This run uses the ASAP7 PDK with modified .lib files. The gates' delay, capacitance and power values were changed, so the results differ from those of the original ASAP7. The other PDK files (.lef, .gds, wire RC) are unchanged.

**config.mk**
```make
export PLATFORM = asap7
export DESIGN_NAME = keypad_entry_flat
export DESIGN_NICKNAME = d
export VERILOG_FILES = /design/src/rtl/keypad_if.sv /design/src/rtl/keypad_entry.sv /design/src/flat_wrapper.sv
export SDC_FILE = /design/constraint.sdc
export NUM_CORES = 1
export LEC_CHECK = 0
export ABC_CLOCK_PERIOD_IN_PS = 2130
export BUFFER_PORTS_ARGS = -buffer_cell BUFx3_ASAP7_75t_R
export CAP_MARGIN = 20
export CORE_MARGIN = 2
export CORE_UTILIZATION = 47
export CORNER = TC
export CTS_BUF_LIST = BUFx8_ASAP7_75t_R
export CTS_CLUSTER_DIAMETER = 10
export CTS_CLUSTER_SIZE = 25
export DETAILED_ROUTE_END_ITERATION = 10
export HOLD_SLACK_MARGIN = 2.0
export PLACE_DENSITY = 0.76
export SETUP_SLACK_MARGIN = 20.0
export SLEW_MARGIN = 10
export SYNTH_ARGS = -nofsm -noshare
export SYNTH_HDL_FRONTEND = slang
export SYNTH_SLANG_ARGS = --single-unit
export TC_NLDM_LIB_FILES = /design/modified/asap7sc7p5t_AO_RVT_TT_nldm_211120.lib /design/modified/asap7sc7p5t_INVBUF_RVT_TT_nldm_220122.lib /design/modified/asap7sc7p5t_OA_RVT_TT_nldm_211120.lib /design/modified/asap7sc7p5t_SIMPLE_RVT_TT_nldm_211120.lib /design/modified/asap7sc7p5t_SEQ_RVT_TT_nldm_220123.lib
```
**constraint.sdc**
```tcl
# times in ps, capacitances in fF
create_clock -name clk -period 2130 [get_ports clk]
set_input_delay 319.5 -clock clk [delete_from_list [all_inputs] [get_ports clk]]
set_output_delay 319.5 -clock clk [all_outputs]
set_load 0.5 [all_outputs]
```
**src/rtl/keypad_if.sv**
```systemverilog
`default_nettype none
// ============================================================================
// keypad_if : keypad scan lines and decoded-value outputs of keypad_entry
// Revision  : 1.0
// ============================================================================
interface keypad_if;
  logic [3:0]  cols;
  logic [3:0]  rows;
  logic [15:0] num;
  logic [3:0]  key_code;
  logic        key_valid;

  modport master (
    output cols,
    output num,
    output key_code,
    output key_valid,
    input  rows
  );

  modport slave (
    input  cols,
    input  num,
    input  key_code,
    input  key_valid,
    output rows
  );
endinterface
`default_nettype wire

```
**src/rtl/keypad_entry.sv**
```systemverilog
`default_nettype none
// ============================================================================
// keypad_entry : 4x4 matrix keypad scanner, debouncer and decimal accumulator
// Revision     : 1.0
// ============================================================================
module keypad_entry #(
  parameter int SCAN_DIV = 25000,
  parameter int DEBOUNCE = 4
) (
  input  logic     clk,
  input  logic     rst,
  keypad_if.master kp
);

  localparam int                   DIV_W     = (SCAN_DIV > 2) ? $clog2(SCAN_DIV) : 1;
  localparam int                   MATCH_W   = $clog2(DEBOUNCE + 1);
  localparam logic [DIV_W-1:0]     DIV_LAST  = DIV_W'(SCAN_DIV - 1);
  localparam logic [MATCH_W-1:0]   MATCH_MAX = MATCH_W'(DEBOUNCE);
  localparam logic [MATCH_W-1:0]   MATCH_ONE = MATCH_W'(1);
  // Nibble i holds the code of frame bit i (bit 4c+r = column c, row r).
  localparam logic [63:0]          KEY_MAP   = 64'hDCBA_E963_F852_0741;
  localparam logic [3:0]           KEY_B     = 4'hB;
  localparam logic [3:0]           KEY_C     = 4'hC;
  localparam logic [3:0]           KEY_9     = 4'h9;

  typedef enum logic [0:0] {
    RELEASED = 1'b0,
    HELD     = 1'b1
  } state_t;

  logic [3:0]         rows_meta;
  logic [3:0]         rows_sync;
  logic [DIV_W-1:0]   div_cnt;
  logic [1:0]         col_idx;
  logic [15:0]        frame;
  logic [15:0]        prev_frame;
  logic [15:0]        frame_new;
  logic [MATCH_W-1:0] match_cnt;
  logic [MATCH_W-1:0] match_next;
  logic               sample;
  logic               frame_done;
  logic               stable;
  logic               single_key;
  logic [3:0]         code;
  logic [15:0]        num_digit;
  state_t             state;
  state_t             state_next;
  logic               fire;
  logic [15:0]        num_q;
  logic [3:0]         code_q;
  logic               valid_q;

  assign sample     = (div_cnt == DIV_LAST);
  assign frame_done = sample && (col_idx == 2'd3);

  // Frame as it will look once the current column's rows are folded in.
  always_comb begin
    frame_new = frame;
    if (sample) begin
      frame_new[{col_idx, 2'b00} +: 4] = ~rows_sync;
    end
  end

  always_comb begin
    match_next = MATCH_ONE;
    if (frame_new == prev_frame) begin
      match_next = (match_cnt == MATCH_MAX) ? match_cnt : match_cnt + MATCH_ONE;
    end
  end

  assign stable     = frame_done && (match_next == MATCH_MAX);
  assign single_key = (frame_new != 16'd0) &&
                      ((frame_new & (frame_new - 16'd1)) == 16'd0);

  always_comb begin
    code = 4'd0;
    for (int i = 0; i < 16; i++) begin
      if (frame_new[i]) begin
        code = KEY_MAP[4*i +: 4];
      end
    end
  end

  // Shift in a digit keeping the last four; 17-bit intermediate avoids overflow.
  assign num_digit = 16'(((17'(num_q) % 17'd1000) * 17'd10) + {13'd0, code});

  always_ff @(posedge clk) begin
    if (rst) begin
      rows_meta  <= 4'hF;
      rows_sync  <= 4'hF;
      div_cnt    <= '0;
      col_idx    <= 2'd0;
      frame      <= 16'd0;
      prev_frame <= 16'd0;
      match_cnt  <= '0;
    end else begin
      rows_meta <= kp.rows;
      rows_sync <= rows_meta;
      if (sample) begin
        div_cnt <= '0;
        col_idx <= col_idx + 2'd1;
        frame   <= frame_new;
      end else begin
        div_cnt <= div_cnt + 1'b1;
      end
      if (frame_done) begin
        prev_frame <= frame_new;
        match_cnt  <= match_next;
      end
    end
  end

  always_ff @(posedge clk) begin
    if (rst) begin
      state <= RELEASED;
    end else begin
      state <= state_next;
    end
  end

  always_comb begin
    state_next = state;
    fire       = 1'b0;
    if (stable) begin
      case (state)
        RELEASED: begin
          if (single_key) begin
            fire       = 1'b1;
            state_next = HELD;
          end
        end
        HELD: begin
          if (frame_new == 16'd0) begin
            state_next = RELEASED;
          end
        end
        default: state_next = RELEASED;
      endcase
    end
  end

  always_ff @(posedge clk) begin
    if (rst) begin
      num_q   <= 16'd0;
      code_q  <= 4'd0;
      valid_q <= 1'b0;
    end else begin
      valid_q <= fire;
      if (fire) begin
        code_q <= code;
        if (code <= KEY_9) begin
          num_q <= num_digit;
        end else if (code == KEY_C) begin
          num_q <= 16'd0;
        end else if (code == KEY_B) begin
          num_q <= num_q / 16'd10;
        end
      end
    end
  end

  assign kp.cols      = ~(4'b0001 << col_idx);
  assign kp.num       = num_q;
  assign kp.key_code  = code_q;
  assign kp.key_valid = valid_q;

endmodule
`default_nettype wire

```
**src/flat_wrapper.sv**
```systemverilog
// flat-port wrapper written by rule: the top's interface ports become plain ports
module keypad_entry_flat 
#(
  parameter int SCAN_DIV = 25000,
  parameter int DEBOUNCE = 4
)
  (clk, rst, kp_cols, kp_num, kp_key_code, kp_key_valid, kp_rows);
  keypad_if kp_i ();
  input  logic clk;
  input  logic rst;
  output wire logic [$bits(kp_i.cols)-1:0] kp_cols;
  output wire logic [$bits(kp_i.num)-1:0] kp_num;
  output wire logic [$bits(kp_i.key_code)-1:0] kp_key_code;
  output wire logic [$bits(kp_i.key_valid)-1:0] kp_key_valid;
  input wire logic [$bits(kp_i.rows)-1:0] kp_rows;
  assign kp_cols = kp_i.cols;
  assign kp_num = kp_i.num;
  assign kp_key_code = kp_i.key_code;
  assign kp_key_valid = kp_i.key_valid;
  assign kp_i.rows = kp_rows;
  keypad_entry #(.SCAN_DIV(SCAN_DIV), .DEBOUNCE(DEBOUNCE)) u_core (.clk(clk), .rst(rst), .kp(kp_i));
endmodule
```
**asap7_excerpts/config.mk**
```make
# Excerpt of asap7/config.mk
# A value set with ?= is a default, which the design's own settings replace.
export DONT_USE_CELLS          = *x1p*_ASAP7* *xp*_ASAP7*
export DONT_USE_CELLS          += SDF* ICG*
export IO_PLACER_H             ?= M4
export IO_PLACER_V             ?= M5
export PLACE_DENSITY ?= 0.60
export MIN_ROUTING_LAYER       ?= M2
export MIN_CLK_ROUTING_LAYER   ?= M4
export MAX_ROUTING_LAYER       ?= M7
```
**asap7_excerpts/tech.lef**
```lef
# Excerpt of asap7/lef/asap7_tech_1x_201209.lef
LAYER M1
  TYPE ROUTING ;
  DIRECTION VERTICAL ;
  PITCH 0.036 ;
  WIDTH 0.018 ;
END M1
LAYER M2
  TYPE ROUTING ;
  DIRECTION HORIZONTAL ;
  WIDTH 0.018 ;
  PITCH 0.045 0.036 ;
END M2
LAYER M3
  TYPE ROUTING ;
  DIRECTION VERTICAL ;
  PITCH 0.036 ;
  WIDTH 0.018 ;
END M3
LAYER M4
  TYPE ROUTING ;
  DIRECTION HORIZONTAL ;
  PITCH 0.048 ;
  WIDTH 0.024 ;
END M4
LAYER M5
  TYPE ROUTING ;
  DIRECTION VERTICAL ;
  PITCH 0.048 ;
  WIDTH 0.024 ;
END M5
LAYER M6
  TYPE ROUTING ;
  DIRECTION HORIZONTAL ;
  PITCH 0.064 ;
  WIDTH 0.032 ;
END M6
LAYER M7
  TYPE ROUTING ;
  DIRECTION VERTICAL ;
  PITCH 0.064 ;
  WIDTH 0.032 ;
  TYPE ROUTING ;
  DIRECTION VERTICAL ;
END M7
# Excerpt of asap7/lef/asap7sc7p5t_28_R_1x_220121a.lef
SITE asap7sc7p5t
  CLASS CORE ;
  SIZE 0.054 BY 0.270 ;
END asap7sc7p5t
```
**asap7_excerpts/setRC.tcl**
```tcl
# Excerpt of asap7/setRC.tcl
# kohm/um and fF/um, for estimates until the routed wires are extracted.
set_layer_rc -layer M2 -resistance 4.62311E-02 -capacitance 1.84542E-01
set_layer_rc -layer M3 -resistance 3.63251E-02 -capacitance 1.53955E-01
set_layer_rc -layer M4 -resistance 2.03083E-02 -capacitance 1.89434E-01
set_layer_rc -layer M5 -resistance 1.93005E-02 -capacitance 1.71593E-01
set_layer_rc -layer M6 -resistance 1.18619E-02 -capacitance 1.76146E-01
set_layer_rc -layer M7 -resistance 1.25311E-02 -capacitance 1.47030E-01
set_wire_rc -signal -resistance 3.23151E-02 -capacitance 1.73323E-01
set_wire_rc -clock -resistance 5.13971E-02 -capacitance 1.44549E-01
```
**asap7_excerpts/modified/cells.lib**
```liberty
/* modified .lib (not the original values) */
/* Excerpt of the modified library that the flow read. Cells: for some kinds of gate, the type with
   the most total area after synthesis (run 1). It also covers part of the worst setup path after
   synthesis (run 1). Some of that path's arcs have their delay table, with only the index points
   near the path's slews and loads. Of an arc's conditions, only those that set its delay on the
   path are kept. Further tables are examples, with their first few index points only. Units and
   nominal conditions, the same in each file, are given once. Other cells, attributes and tables are
   omitted. */
/* /design/modified/asap7sc7p5t_AO_RVT_TT_nldm_211120.lib (modified) */
library (asap7sc7p5t_AO_RVT_TT_nldm_211120) {
  delay_model : table_lookup;
  capacitive_load_unit (1,ff);
  leakage_power_unit : "1pW";
  time_unit : "1ps";
  voltage_unit : "1V";
  input_threshold_pct_fall : 50;
  input_threshold_pct_rise : 50;
  nom_voltage : 0.7;
  output_threshold_pct_fall : 50;
  output_threshold_pct_rise : 50;
  slew_lower_threshold_pct_fall : 10;
  slew_lower_threshold_pct_rise : 10;
  slew_upper_threshold_pct_fall : 90;
  slew_upper_threshold_pct_rise : 90;
  lu_table_template (delay_template_7x7_x1) {
    variable_1 : input_net_transition;
    variable_2 : total_output_net_capacitance;
  }
  cell (AO21x1_ASAP7_75t_R) {
    area : 0.08748;
    leakage_power () {
      value : 155.306;
    }
    pin (Y) {
      direction : output;
      function : "(A1 * A2) + (B)";
    }
    pin (A1) {
      direction : input;
      capacitance : 0.639429;
    }
    pin (A2) {
      direction : input;
      capacitance : 0.655523;
    }
    pin (B) {
      direction : input;
      capacitance : 0.656348;
    }
  }
  cell (AO221x1_ASAP7_75t_R) {
    area : 0.1458;
    pin (Y) {
      direction : output;
      function : "(A1 * A2) + (B1 * B2) + (C)";
      timing () {
        related_pin : "A2";
        timing_sense : positive_unate;
        timing_type : combinational;
        when : "(A1 * B1 * !B2 * !C)";
        cell_fall (delay_template_7x7_x1) {
          index_1 ("10, 20");
          index_2 ("0.72, 1.44, 2.88");
          values ( \
            "26.1225, 29.1773, 34.2263", \
            "28.016, 31.0748, 36.1336" \
          );
        }
      }
    }
    pin (A1) {
      direction : input;
      capacitance : 0.542696;
    }
    pin (A2) {
      direction : input;
      capacitance : 0.503247;
    }
    pin (B1) {
      direction : input;
      capacitance : 0.595511;
    }
    pin (B2) {
      direction : input;
      capacitance : 0.557697;
    }
    pin (C) {
      direction : input;
      capacitance : 0.553907;
    }
  }
}
/* /design/modified/asap7sc7p5t_INVBUF_RVT_TT_nldm_220122.lib (modified) */
library (asap7sc7p5t_INVBUF_RVT_TT_nldm_211120) {
  lu_table_template (delay_template_7x7_x1) {
    variable_1 : input_net_transition;
    variable_2 : total_output_net_capacitance;
  }
  cell (BUFx2_ASAP7_75t_R) {
    area : 0.0729;
    leakage_power () {
      value : 135.062;
    }
    pin (Y) {
      direction : output;
      function : "A";
    }
    pin (A) {
      direction : input;
      capacitance : 0.512908;
    }
  }
  cell (BUFx3_ASAP7_75t_R) {
    area : 0.08748;
    pin (Y) {
      direction : output;
      function : "A";
      timing () {
        related_pin : "A";
        timing_sense : positive_unate;
        timing_type : combinational;
        cell_fall (delay_template_7x7_x1) {
          index_1 ("5, 10, 20");
          index_2 ("1.44, 2.88, 5.76");
          values ( \
            "16.9723, 19.244, 23.0779", \
            "18.6996, 20.9777, 24.8101", \
            "22.463, 24.7211, 28.5323" \
          );
        }
      }
    }
    pin (A) {
      direction : input;
      capacitance : 0.604406;
    }
  }
  cell (INVx1_ASAP7_75t_R) {
    area : 0.04374;
    leakage_power () {
      value : 45.0197;
    }
    pin (Y) {
      direction : output;
      function : "!A";
      timing () {
        related_pin : "A";
        timing_sense : negative_unate;
        timing_type : combinational;
        cell_rise (delay_template_7x7_x1) {
          index_1 ("5, 10");
          index_2 ("0.72, 1.44, 2.88");
          values ( \
            "9.11744, 12.9905, 20.5597", \
            "11.4832, 15.333, 22.853" \
          );
        }
      }
    }
    pin (A) {
      direction : input;
      capacitance : 0.675722;
    }
  }
}
/* /design/modified/asap7sc7p5t_OA_RVT_TT_nldm_211120.lib (modified) */
library (asap7sc7p5t_OA_RVT_TT_nldm_211120) {
  lu_table_template (delay_template_7x7_x1) {
    variable_1 : input_net_transition;
    variable_2 : total_output_net_capacitance;
  }
  cell (OA211x2_ASAP7_75t_R) {
    area : 0.11664;
    leakage_power () {
      value : 180.628;
    }
    pin (Y) {
      direction : output;
      function : "(A1 * B * C) + (A2 * B * C)";
      timing () {
        related_pin : "A1";
        timing_sense : positive_unate;
        timing_type : combinational;
        cell_fall (delay_template_7x7_x1) {
          index_1 ("40, 80, 160");
          index_2 ("1.44, 2.88");
          values ( \
            "45.0396, 49.4091", \
            "54.2041, 58.823", \
            "68.1483, 73.0762" \
          );
        }
      }
    }
    pin (A1) {
      direction : input;
      capacitance : 0.458806;
    }
    pin (A2) {
      direction : input;
      capacitance : 0.485894;
    }
    pin (B) {
      direction : input;
      capacitance : 0.370183;
    }
    pin (C) {
      direction : input;
      capacitance : 0.380187;
    }
  }
}
/* /design/modified/asap7sc7p5t_SIMPLE_RVT_TT_nldm_211120.lib (modified) */
library (asap7sc7p5t_SIMPLE_RVT_TT_nldm_211120) {
  lu_table_template (delay_template_7x7_x1) {
    variable_1 : input_net_transition;
    variable_2 : total_output_net_capacitance;
  }
  power_lut_template (power_template_7x7_x1) {
    variable_1 : input_transition_time;
    variable_2 : total_output_net_capacitance;
  }
  cell (AND3x1_ASAP7_75t_R) {
    area : 0.08748;
    leakage_power () {
      value : 148.117;
    }
    pin (Y) {
      direction : output;
      function : "(A * B * C)";
    }
    pin (A) {
      direction : input;
      capacitance : 0.725399;
    }
    pin (B) {
      direction : input;
      capacitance : 0.680208;
    }
    pin (C) {
      direction : input;
      capacitance : 0.679317;
    }
  }
  cell (AND4x2_ASAP7_75t_R) {
    area : 0.11664;
    pin (Y) {
      direction : output;
      function : "(A * B * C * D)";
      timing () {
        related_pin : "B";
        timing_sense : positive_unate;
        timing_type : combinational;
        cell_fall (delay_template_7x7_x1) {
          index_1 ("10, 20");
          index_2 ("2.88, 5.76, 11.52");
          values ( \
            "27.4337, 33.8389, 45.8295", \
            "31.9494, 38.371, 50.3699" \
          );
        }
      }
    }
    pin (A) {
      direction : input;
      capacitance : 0.730745;
    }
    pin (B) {
      direction : input;
      capacitance : 0.677921;
    }
    pin (C) {
      direction : input;
      capacitance : 0.67488;
    }
    pin (D) {
      direction : input;
      capacitance : 0.695954;
    }
  }
  cell (MAJx2_ASAP7_75t_R) {
    area : 0.13122;
    leakage_power () {
      value : 228.104;
    }
    pin (Y) {
      direction : output;
      function : "(A * B) + (A * C) + (B * C)";
      timing () {
        related_pin : "A";
        timing_sense : positive_unate;
        timing_type : combinational;
        cell_rise (delay_template_7x7_x1) {
          index_1 ("5, 10, 20");
          index_2 ("1.44, 2.88, 5.76");
          values ( \
            "28.3484, 33.3788, 41.9199", \
            "30.2782, 35.2985, 43.8392", \
            "34.5097, 39.5104, 48.0501" \
          );
        }
      }
    }
    pin (A) {
      direction : input;
      capacitance : 0.585666;
    }
    pin (B) {
      direction : input;
      capacitance : 1.10516;
    }
    pin (C) {
      direction : input;
      capacitance : 0.93983;
    }
  }
  cell (NAND2x1_ASAP7_75t_R) {
    area : 0.08748;
    leakage_power () {
      value : 130.467;
    }
    pin (Y) {
      direction : output;
      function : "(!A) + (!B)";
      timing () {
        related_pin : "A";
        timing_sense : negative_unate;
        timing_type : combinational;
        cell_rise (delay_template_7x7_x1) {
          index_1 ("5, 10, 20");
          index_2 ("0.72, 1.44");
          values ( \
            "12.7638, 16.4098", \
            "14.8738, 18.6394", \
            "19.3734, 23.068" \
          );
        }
      }
      internal_power () {
        related_pin : "B";
        rise_power (power_template_7x7_x1) {
          index_1 ("5, 10, 20");
          index_2 ("0.72, 1.44");
          values ( \
            "0.14736, 0.153222", \
            "0.141563, 0.146156", \
            "0.135828, 0.139322" \
          );
        }
      }
    }
    pin (A) {
      direction : input;
      capacitance : 0.940674;
    }
    pin (B) {
      direction : input;
      capacitance : 0.940814;
    }
  }
  cell (NOR2x1_ASAP7_75t_R) {
    area : 0.08748;
    leakage_power () {
      value : 101.758;
    }
    pin (Y) {
      direction : output;
      function : "(!A * !B)";
      timing () {
        related_pin : "B";
        timing_sense : negative_unate;
        timing_type : combinational;
        cell_fall (delay_template_7x7_x1) {
          index_1 ("20, 40, 80");
          index_2 ("0.72, 1.44, 2.88");
          values ( \
            "13.5512, 17.2076, 23.0457", \
            "17.7228, 22.7063, 30.397", \
            "23.4185, 30.1142, 40.7211" \
          );
        }
      }
    }
    pin (A) {
      direction : input;
      capacitance : 0.951292;
    }
    pin (B) {
      direction : input;
      capacitance : 0.966321;
    }
  }
  cell (OR3x1_ASAP7_75t_R) {
    area : 0.08748;
    leakage_power () {
      value : 143.24;
    }
    pin (Y) {
      direction : output;
      function : "(A) + (B) + (C)";
    }
    pin (A) {
      direction : input;
      capacitance : 0.573764;
    }
    pin (B) {
      direction : input;
      capacitance : 0.53647;
    }
    pin (C) {
      direction : input;
      capacitance : 0.536748;
    }
  }
  cell (OR5x1_ASAP7_75t_R) {
    area : 0.11664;
    pin (Y) {
      direction : output;
      function : "(A) + (B) + (C) + (D) + (E)";
      timing () {
        related_pin : "B";
        timing_sense : positive_unate;
        timing_type : combinational;
        cell_fall (delay_template_7x7_x1) {
          index_1 ("10, 20");
          index_2 ("0.72, 1.44, 2.88");
          values ( \
            "48.7875, 54.1482, 62.6916", \
            "51.2914, 56.6577, 65.2102" \
          );
        }
      }
    }
    pin (A) {
      direction : input;
      capacitance : 0.501161;
    }
    pin (B) {
      direction : input;
      capacitance : 0.455577;
    }
    pin (C) {
      direction : input;
      capacitance : 0.453966;
    }
    pin (D) {
      direction : input;
      capacitance : 0.454577;
    }
    pin (E) {
      direction : input;
      capacitance : 0.490766;
    }
  }
  cell (TIELOx1_ASAP7_75t_R) {
    area : 0.04374;
    leakage_power () {
      value : 2.31783;
    }
    pin (L) {
      direction : output;
      function : "0";
    }
  }
  cell (XNOR2x2_ASAP7_75t_R) {
    area : 0.16038;
    leakage_power () {
      value : 163.211;
    }
    pin (Y) {
      direction : output;
      function : "(A * B) + (!A * !B)";
      timing () {
        related_pin : "A";
        timing_sense : negative_unate;
        timing_type : combinational;
        when : "!B";
        cell_fall (delay_template_7x7_x1) {
          index_1 ("5, 10, 20, 40");
          index_2 ("2.88, 5.76");
          values ( \
            "50.4764, 58.4724", \
            "52.7365, 60.7315", \
            "56.9091, 64.9118", \
            "63.2081, 71.221" \
          );
        }
      }
      internal_power () {
        related_pin : "B";
        when : "!A";
        rise_power (power_template_7x7_x1) {
          index_1 ("5, 10, 20");
          index_2 ("1.44, 2.88, 5.76");
          values ( \
            "0.494588, 0.502504, 0.510283", \
            "0.490589, 0.498177, 0.505672", \
            "0.484701, 0.492289, 0.50021" \
          );
        }
      }
    }
    pin (A) {
      direction : input;
      capacitance : 1.06019;
    }
    pin (B) {
      direction : input;
      capacitance : 1.02498;
    }
  }
}
/* /design/modified/asap7sc7p5t_SEQ_RVT_TT_nldm_220123.lib (modified) */
library (asap7sc7p5t_SEQ_RVT_TT_nldm_220123) {
  lu_table_template (delay_template_7x7) {
    variable_1 : input_net_transition;
    variable_2 : total_output_net_capacitance;
  }
  power_lut_template (passive_power_template_7x1) {
    variable_1 : input_transition_time;
  }
  cell (DFFHQNx1_ASAP7_75t_R) {
    area : 0.2916;
    leakage_power () {
      value : 227.44;
    }
    pin (QN) {
      direction : output;
      function : "IQN";
      timing () {
        related_pin : "CLK";
        timing_sense : non_unate;
        timing_type : rising_edge;
        cell_fall (delay_template_7x7) {
          index_1 ("5, 10");
          index_2 ("0.72, 1.44");
          values ( \
            "37.2251, 41.5159", \
            "38.6509, 42.9405" \
          );
        }
      }
    }
    pin (CLK) {
      direction : input;
      capacitance : 0.560188;
      internal_power () {
        when : "(!D * !QN)";
        fall_power (passive_power_template_7x1) {
          index_1 ("5, 10, 20");
          values ( \
            "0.487761, 0.484844, 0.47983" \
          );
        }
      }
    }
    pin (D) {
      direction : input;
      capacitance : 0.65941;
    }
    ff (IQN,IQNN) {
      clocked_on : "CLK";
      next_state : "!D";
    }
  }
}
```
The following results are with the modified .lib, not the original.
# The excerpt's cells in the synthesized netlist (run 1)
[synth_cells_by_type]
columns = ["lib_cell", "n", "total_area_um2"]
rows = [
  ["DFFHQNx1", 80, 23.328],
  ["XNOR2x2", 49, 7.859],
  ["NAND2x1", 83, 7.261],
  ["AO21x1", 78, 6.823],
  ["BUFx2", 87, 6.342],
  ["OA211x2", 46, 5.365],
  ["AND3x1", 58, 5.074],
  ["NOR2x1", 44, 3.849],
  ["OR3x1", 40, 3.499],
  ["AO221x1", 18, 2.624],
  ["INVx1", 55, 2.406],
  ["MAJx2", 6, 0.787],
  ["OR5x1", 6, 0.700],
  ["BUFx3", 5, 0.437],
  ["AND4x2", 1, 0.117],
  ["TIELOx1", 1, 0.044],
  ["other types (36)", 330, 39.993],
  ["all cells", 987, 116.509],
]

# Cell delays on the worst setup path before layout (run 1)
# No wires, ideal clock.
[synth_launch]
kind = "flip-flop to flip-flop"
launch_clock_arrival_ps = 0.0
[synth_arcs]
columns = ["lib_cell", "arc", "edges", "input_slew_ps", "output_load_fF", "cell_delay_ps"]
rows = [
  ["DFFHQNx1", "CLK -> QN", "rise -> fall", 0.0, 1.15, 38.4],
  ["BUFx6f", "A -> Y", "fall -> fall", 18.4, 6.43, 23.8],
  ["OR4x2", "D -> Y", "fall -> fall", 12.4, 5.45, 68.7],
  ["NOR2x2", "A -> Y", "fall -> rise", 37.2, 5.34, 29.6],
  ["XNOR2x1", "B -> Y", "rise -> rise", 37.7, 3.55, 45.1],
  ["AOI211x1", "A1 -> Y", "rise -> fall", 55.3, 5.92, 48.0],
  ["OA211x2", "A1 -> Y", "fall -> fall", 73.5, 0.46, 49.6],
  ["OR5x1", "B -> Y", "fall -> fall", 13.7, 1.15, 52.9],
  ["BUFx6f", "A -> Y", "fall -> fall", 23.0, 7.82, 26.3],
  ["OR3x1", "C -> Y", "fall -> fall", 14.1, 0.66, 35.0],
  ["AND4x2", "B -> Y", "fall -> fall", 14.4, 3.44, 30.7],
  ["OR4x1", "C -> Y", "fall -> fall", 19.6, 1.27, 49.6],
  ["(+5 left out)", "-", "-", "-", "-", "-"],
  ["BUFx2", "A -> Y", "rise -> rise", 42.8, 4.98, 36.7],
  ["NOR2x1", "B -> Y", "rise -> fall", 26.8, 1.64, 20.0],
  ["OR2x2", "B -> Y", "fall -> fall", 25.3, 0.92, 32.6],
  ["OAI22x1", "B1 -> Y", "fall -> rise", 11.5, 1.51, 19.0],
  ["OR2x2", "A -> Y", "rise -> rise", 29.3, 1.62, 32.0],
  ["AND2x2", "A -> Y", "rise -> rise", 14.5, 1.06, 26.2],
  ["XNOR2x2", "A -> Y", "rise -> fall", 12.8, 3.52, 55.7],
  ["OR3x1", "C -> Y", "fall -> fall", 25.6, 2.13, 45.6],
  ["XNOR2x1", "A -> Y", "fall -> fall", 25.4, 0.50, 31.6],
  ["AO221x1", "A2 -> Y", "fall -> fall", 17.2, 0.36, 26.0],
  ["OA211x2", "B -> Y", "fall -> fall", 8.5, 0.60, 38.1],
  ["BUFx3", "A -> Y", "fall -> fall", 14.2, 0.66, 19.1],
]
[synth_path_end]
t_arrival_ps = 1062.9
t_required_ps = 2125.7
path_slack_ps = 1062.9

The following results are with the modified .lib, not the original.
==> results.toml, run 1 <==
[routing]
num_vias = 8623
avgViaCountPerCell = 8.220
wl_m2_um = 894
ant_nets = 0
wl_m4_um = 219
drt_iter0_drc = 218
wl_per_cell_um = 2.154
wl_m3_um = 1120
drt-total-wl_um = 2260
firstDrtPassIters = 4
dr.max_layer_used = "M5"
drcViolationCount = 0

[clock_network]
clk_root_buffer_cell = "BUFx8"
holdBufCountCts = 0
cts_max_level = 3
clkTransAtPathRegs_ps = 19
cts_setup_buffers = 0
cts_sinks = 80
post_cts_resized = 0
cts_buffer_depth = 2
clk_latency_ps = 56
cts_tree = "done"
numCtsBuffers = 9

[logic_synthesis]
synth_most_common_cell = "BUFx2"
synth_warnings = 1
syn-cell-area_um2 = 116.5
ys.flop_type = "DFFHQNx1"
async_reset_ff_share_pct = 0
avgSynthCellArea_um2 = 0.1180
synth_compound_area_share_pct = 29.36
yosysTopAreaCellShare_pct = 20.02
yosysUniqueCellTypes = 52
synth_xor_area_share_pct = 9.548
synth-seq-cells = 80
post_synth_and_or_nand_nor_area_fraction_pct = 31.40
synthTopCellsByArea = "DFFHQNx1, XNOR2x2, NAND2x1, AO21x1, BUFx2"
synth_area_leader_cell = "DFFHQNx1"
synthTopCellsByCount = "BUFx2, NAND2x1, DFFHQNx1"
yosysSeqAreaShare_pct = 20.02
synth_comb_area_leader = "simple AND/OR/NAND/NOR gates"
synthAdderAreaFrac_pct = 1.201
syn_inst = 987

[global_route]
grt_pass1_vias = 7608
grt_use_total_pct = 6.787
grt_max_degree = 51
grt_pass1_wl_um = 3628
grt_overflow = 0

[setup_path]
cp_top_family = "simple AND/OR/NAND/NOR gates"
start_kind = "register"
worst-path-buf-inv = 1
arrival_ps = 1315
cpPeakStageDelay_ps = 107
worstPathRequired_ps = 2176
path_class = "register to register"
cpMostUsedCell = "AND5x1"
r2r_setup_slack_ps = 861
crit_chain = "INVx1, OR4x1, AND5x1, AOI211x1, AND5x1, OR5x1, OR3x1, AND4x2, OR4x1, OA21x2, XNOR2x2, NOR2x1, FAx1, NOR2x1, OR2x2, OAI22x1, OR2x2, AND2x2, XNOR2x2, NOR3x1, AND3x1, AND5x1, OR3x2"
crit_path_max_fanout = 17
critPathCaptureType = "register"
critPathSlowestCell = "INVx1"

[pwr]
switching_share_pct = 24.45
pwr-share-clk_pct = 48.3
p_int_mw = 0.05869
combPwrFrac_pct = 2.3
share_seq_of_total_power_pct = 49.4
powerDensity_mw_per_mm2 = 665.8
ir_worst_vdd_v = 0.0004414
switchingPower_mw = 0.01904
leakage_nw = 150.2

[placement]
numPortBuffers = 28
gp_routability_congestion = 0.5807
dp_hpwl_um = 1684

[layout]
diodes = 0
multiInputGateArea_um2 = 83.31
final_net_count = 940
drive_above_1_share_pct = 34.76
fillers = 1249
regArea_um2 = 23.33
area_delta_synth_final_pct = 0.3880

[timing]
max_freq_mhz = 787.8
clock_skew_ps = 3.914
setup_viol = 0
whs_ps = 41.28
rsz0062_at_grt = "no"
tightest_slew_ps = 229.3
finalCritPeriodShare_pct = 59.60
drv_slew = 0
setup_tns_ps = 0
hold_viol = 0
slew_headroom_pct = 28.34
final.min_clock_period_ps = 1269

[die]
die_w_um = 19.74
core_area_um2 = 241.0
die_area_um2 = 389.8
initial_core_util_pct = 48.34
floorplan.rows = 57
die_h_um = 19.74
top_level_ports = 31

[run]
drv_cap = 0

[status]
outcome = "finished, final reports clean"

[worst_hold_path]
hp-class = "register to register"
[registers in the layout, summed over array words and instances (netlist names)]
name                 flops
u_core.div_cnt          15
u_core.kp.key_code       4
u_core.state             1
u_core.rows_sync         4
u_core.rows_meta         4
u_core.col_idx           2
u_core.frame            16
u_core.prev_frame       16
u_core.kp.key_valid      1
u_core.match_cnt         3
u_core.kp.num           14
[worst reg2reg max path, delay by kind of cell (launching register included)]
kind            cells  stage delay (ps)
simple gates       16              749
xor+xnor            2              115
buf+inv             1              109
compound gates      3              108
fa+ha+maj           1               91
flops               1               88
[cell type report]
class | instances | area share [%]
Clock inverter | 6 | 0.3490
Multi-Input combinational cell | 754 | 71.23
Tie cell | 2 | 0.07479
Clock buffer | 9 | 1.346
Sequential cell | 80 | 19.95
Tap cell | 114 | 2.842
Inverter | 56 | 2.119
Timing Repair Buffer | 28 | 2.094
[layer usage]
metal,track usage [%],up-vias
M3,13.80,502
M7,0,-
M6,0,0
M4,1.779,38
M1,-,3382
M5,1.037,0
M2,16.15,4701
[through the flow]
step | util [%] | worst slack, ps | total power [mW] | std cells | cell area (um^2)
6_report | 48.53 | 860.6 | 0.07788 | 1049 | 117.0
3_3_place_gp | 47.71 | 898.5 | 0.04164 | 1034 | 115.0
3_5_place_dp | 47.71 | 882.8 | 0.04165 | 1034 | 115.0
2_1_floorplan | - | 1063 | 0.04147 | 988 | 116.6
5_1_grt | 48.53 | 826.2 | 0.07975 | 1049 | 117.0
4_1_cts | 48.53 | 879.6 | 0.07838 | 1049 | 117.0
[worst paths after layout]
check	start	endpoint	depth (start not counted)
setup / recovery	u_core.kp.num[8]	u_core.kp.num[12]	23
hold / removal	u_core.rows_meta[0]	u_core.rows_sync[0]	1
setup reg to reg	u_core.kp.num[8]	u_core.kp.num[12]	23
hold reg to reg	u_core.rows_meta[0]	u_core.rows_sync[0]	1
[placed cells by master (no fill, tap or decap), types with 3 or more instances in the layout]
cell type / Yosys / layout
AND2x2: 51 / 51
AND3x1: 58 / 58
AND4x1: 18 / 18
AND5x1: 10 / 10
AO211x2: 9 / 9
AO21x1: 78 / 78
AO221x1: 18 / 18
AO22x1: 6 / 6
AO31x2: 3 / 3
AO32x1: 9 / 9
AOI211x1: 8 / 8
AOI21x1: 18 / 18
AOI22x1: 3 / 3
BUFx3: 5 / 28
BUFx8: 0 / 9
DFFHQNx1: 80 / 80
FAx1: 3 / 3
INVx1: 55 / 55
INVx2: 1 / 3
INVx3: 0 / 3
MAJx2: 6 / 6
NAND2x1: 83 / 83
NAND3x1: 5 / 5
NOR2x1: 44 / 44
NOR3x1: 9 / 9
OA211x2: 46 / 46
OA21x2: 45 / 45
OA22x2: 3 / 3
OA31x2: 5 / 5
OAI21x1: 25 / 25
OAI22x1: 5 / 5
OR2x2: 34 / 34
OR3x1: 40 / 40
OR3x2: 3 / 3
OR4x1: 21 / 21
OR5x1: 6 / 6
XNOR2x1: 4 / 4
XNOR2x2: 49 / 49
XOR2x2: 16 / 16
[kinds of logic (layout without fill, tap and decap cells)]
family                     after synthesis  after routing
other                                    1              2
AOI/OAI and AO/OA                      287            287
DFF                                     80             80
and+or+nand+nor                        389            389
xor gates and xnor gates                69             69
buffers and inverters                  152             99
adders and majority gates                9              9
[power groups by stage]
stage	logic [mW]	registers [mW]	clock network, mW
2_1_floorplan	0.00167	0.0398	0
3_3_place_gp	0.00178	0.0399	0
3_5_place_dp	0.00179	0.0399	0
4_1_cts	0.00180	0.0385	0.0381
5_1_grt	0.00187	0.0384	0.0395
6_report	0.00179	0.0385	0.0376
Note: power is estimated with default switching activity, not from simulation.
==> inputs of run 2 (changes only) <==
--- a/config.mk
+++ b/config.mk
@@ -5,7 +5,7 @@
 export SDC_FILE = /design/constraint.sdc
 export NUM_CORES = 1
 export LEC_CHECK = 0
-export ABC_CLOCK_PERIOD_IN_PS = 2130
+export ABC_CLOCK_PERIOD_IN_PS = 1310
 export BUFFER_PORTS_ARGS = -buffer_cell BUFx3_ASAP7_75t_R
 export CAP_MARGIN = 20
 export CORE_MARGIN = 2
==> constraint.sdc (replaced) <==
# times in ps, capacitances in fF
create_clock -name clk -period 1310 [get_ports clk]
set_input_delay 196.5 -clock clk [delete_from_list [all_inputs] [get_ports clk]]
set_output_delay 196.5 -clock clk [all_outputs]
set_load 0.5 [all_outputs]
The following results are with the modified .lib, not the original.
==> run 2 against run 1 <==
Against the previous run:
- total power up 63%
- fmax up 2.5%
- utilization up 0.29 points
- routed wire length up 0.49%
- worst hold slack worse by 2.2 ps
- die area unchanged
- critical endpoint unchanged
- largest cell class unchanged
==> results.toml, run 2 (synthesis results as in run 1) <==
[timing]
hold_viol = 0
max_freq_mhz = 807.7
finalCritPeriodShare_pct = 94.52
final.min_clock_period_ps = 1238
clock_skew_ps = 3.099
rsz0062_at_grt = "no"
setup_tns_ps = 0
drv_slew = 0
tightest_slew_ps = 225.2
slew_headroom_pct = 29.64
setup_viol = 0

[global_route]
grt_use_total_pct = 6.757
grt_max_degree = 51
grt_pass1_wl_um = 3603
grt_overflow = 0
grt_pass1_vias = 7348

[layout]
instances_no_fill = 1057
top_regs = "u_core.frame x16, u_core.prev_frame x16, u_core.div_cnt x15"
fillers = 1229
postLayoutCellArea_um2 = 117.7
area_delta_synth_final_pct = 0.9888
diodes = 0
final_cell_mix = "NAND2x1, DFFHQNx1, AO21x1"
drive_above_1_share_pct = 35.31
final_net_count = 948
final_common_cell = "NAND2x1"

[die]
floorplan.rows = 57
die_h_um = 19.74
top_level_ports = 31
die_area_um2 = 389.8
core_area_um2 = 241.0
die_w_um = 19.74
initial_core_util_pct = 48.34

[setup_path]
crit_chain = "OR4x2, NOR2x2, XNOR2x1, AOI211x1, OA211x2, OR5x1, NAND3x1, AND4x2, OR4x1, OA21x2, XNOR2x2, NOR2x1, FAx1, NOR2x1, OR2x2, OAI22x1, OR2x2, AND2x2, XNOR2x2, NOR3x1, AND3x1, AND5x1, OR3x2"
r2r_cells = 23
cpPeakStageDelay_ps = 91
arrival_ps = 1283
worstPathRequired_ps = 1355
crit_path_max_fanout = 13
start_kind = "register"
critPathSlowestCell = "OR5x1"
path_class = "register to register"
critPathCaptureType = "register"

[routing]
drt-total-wl_um = 2271
avgViaCountPerCell = 8.186
drcViolationCount = 0
wl_per_cell_um = 2.149
num_vias = 8653
firstDrtPassIters = 4
ant_nets = 0
drt_iter0_drc = 273

[worst_hold_path]
holdPathStages = 1
hp-class = "register to register"

[clock_network]
clk_root_buffer_cell = "BUFx8"
post_cts_resized = 0
numCtsBuffers = 9
cts_setup_buffers = 0
cts_tree = "done"
holdBufCountCts = 0
cts_buffer_depth = 2
cts_max_level = 3
clkTransAtPathRegs_ps = 19
cts_sinks = 80
clk_latency_ps = 55

[pwr]
powerDensity_mw_per_mm2 = 1078
leakage_nw = 151.8
ir_worst_vdd_v = 0.0006881

[placement]
numPortBuffers = 28
gp_routability_congestion = 0.5944
place_area_um2 = 115.7
dp_hpwl_um = 1699
dpl.cell_count = 1042

[status]
outcome = "finished, final reports clean"

[run]
drv_cap = 0
-- run 2: cell count changes in the layout (fill, tap and decap cells not counted) --
cell,before,now
BUFx3,28,36
-- run 2: path summary, 6_finish.rpt --
path	start	endpoint	slack, ps
setup / recovery	u_core.kp.num[11]	u_core.kp.num[12]	72
hold / removal	u_core.rows_meta[1]	u_core.rows_sync[1]	39
setup reg to reg	u_core.kp.num[11]	u_core.kp.num[12]	72
hold reg to reg	u_core.rows_meta[1]	u_core.rows_sync[1]	39
-- run 2: worst max-delay path: cells and delay by family (launching register included) --
| kind | cells | cell delay [ps] |
|---|---|---|
| AOI/OAI and AO/OA | 4 | 182 |
| xor gates and xnor gates | 3 | 158 |
| adders and majority gates | 1 | 87 |
| DFF | 1 | 76 |
| and+or+nand+nor | 15 | 715 |
-- run 2: through the flow --
stage | utilization (%) | power [mW] | setup slack [ps] | hold slack, ps
after floorplan | - | 0.06733 | 242.9 | 41.05
after global placement | 48.00 | 0.06761 | 108.0 | 41.07
after detailed placement | 48.00 | 0.06762 | 91.52 | 41.38
after CTS | 48.82 | 0.1273 | 88.67 | 39.89
after global routing | 48.82 | 0.1297 | 38.15 | 41.66
final | 48.82 | 0.1269 | 71.85 | 39.12
-- run 2: power by group --
group | internal, mW | switching, mW | total (mW)
logic | 0.00107 | 0.00161 | 0.00282
clock network | 0.0326 | 0.0289 | 0.0615
registers | 0.0618 | 0.000692 | 0.0625
-- run 2: cell type report --
| type | count | area, um^2 | share of cell area (%) |
|---|---|---|---|
| Clock buffer | 9 | 1.575 | 1.338 |
| Clock inverter | 6 | 0.4082 | 0.3470 |
| Inverter | 56 | 2.479 | 2.107 |
| Multi-Input combinational cell | 754 | 83.31 | 70.81 |
| Sequential cell | 80 | 23.33 | 19.83 |
| Tap cell | 114 | 3.324 | 2.825 |
| Tie cell | 2 | 0.08748 | 0.07435 |
| Timing Repair Buffer | 36 | 3.149 | 2.677 |
-- run 2: metal layers --
| layer | share of wire [%] | global-route usage (%) | routed length, um | up-vias |
|---|---|---|---|---|
| M5 | 1.3 | 1.067 | 29 | 0 |
| M7 | 0 | 0 | 0 | - |
| M2 | 41 | 16.79 | 927 | 4740 |
| M1 | - | - | - | 3401 |
| M6 | 0 | 0 | 0 | 0 |
| M3 | 49 | 13.34 | 1108 | 477 |
| M4 | 9.0 | 1.469 | 205 | 35 |
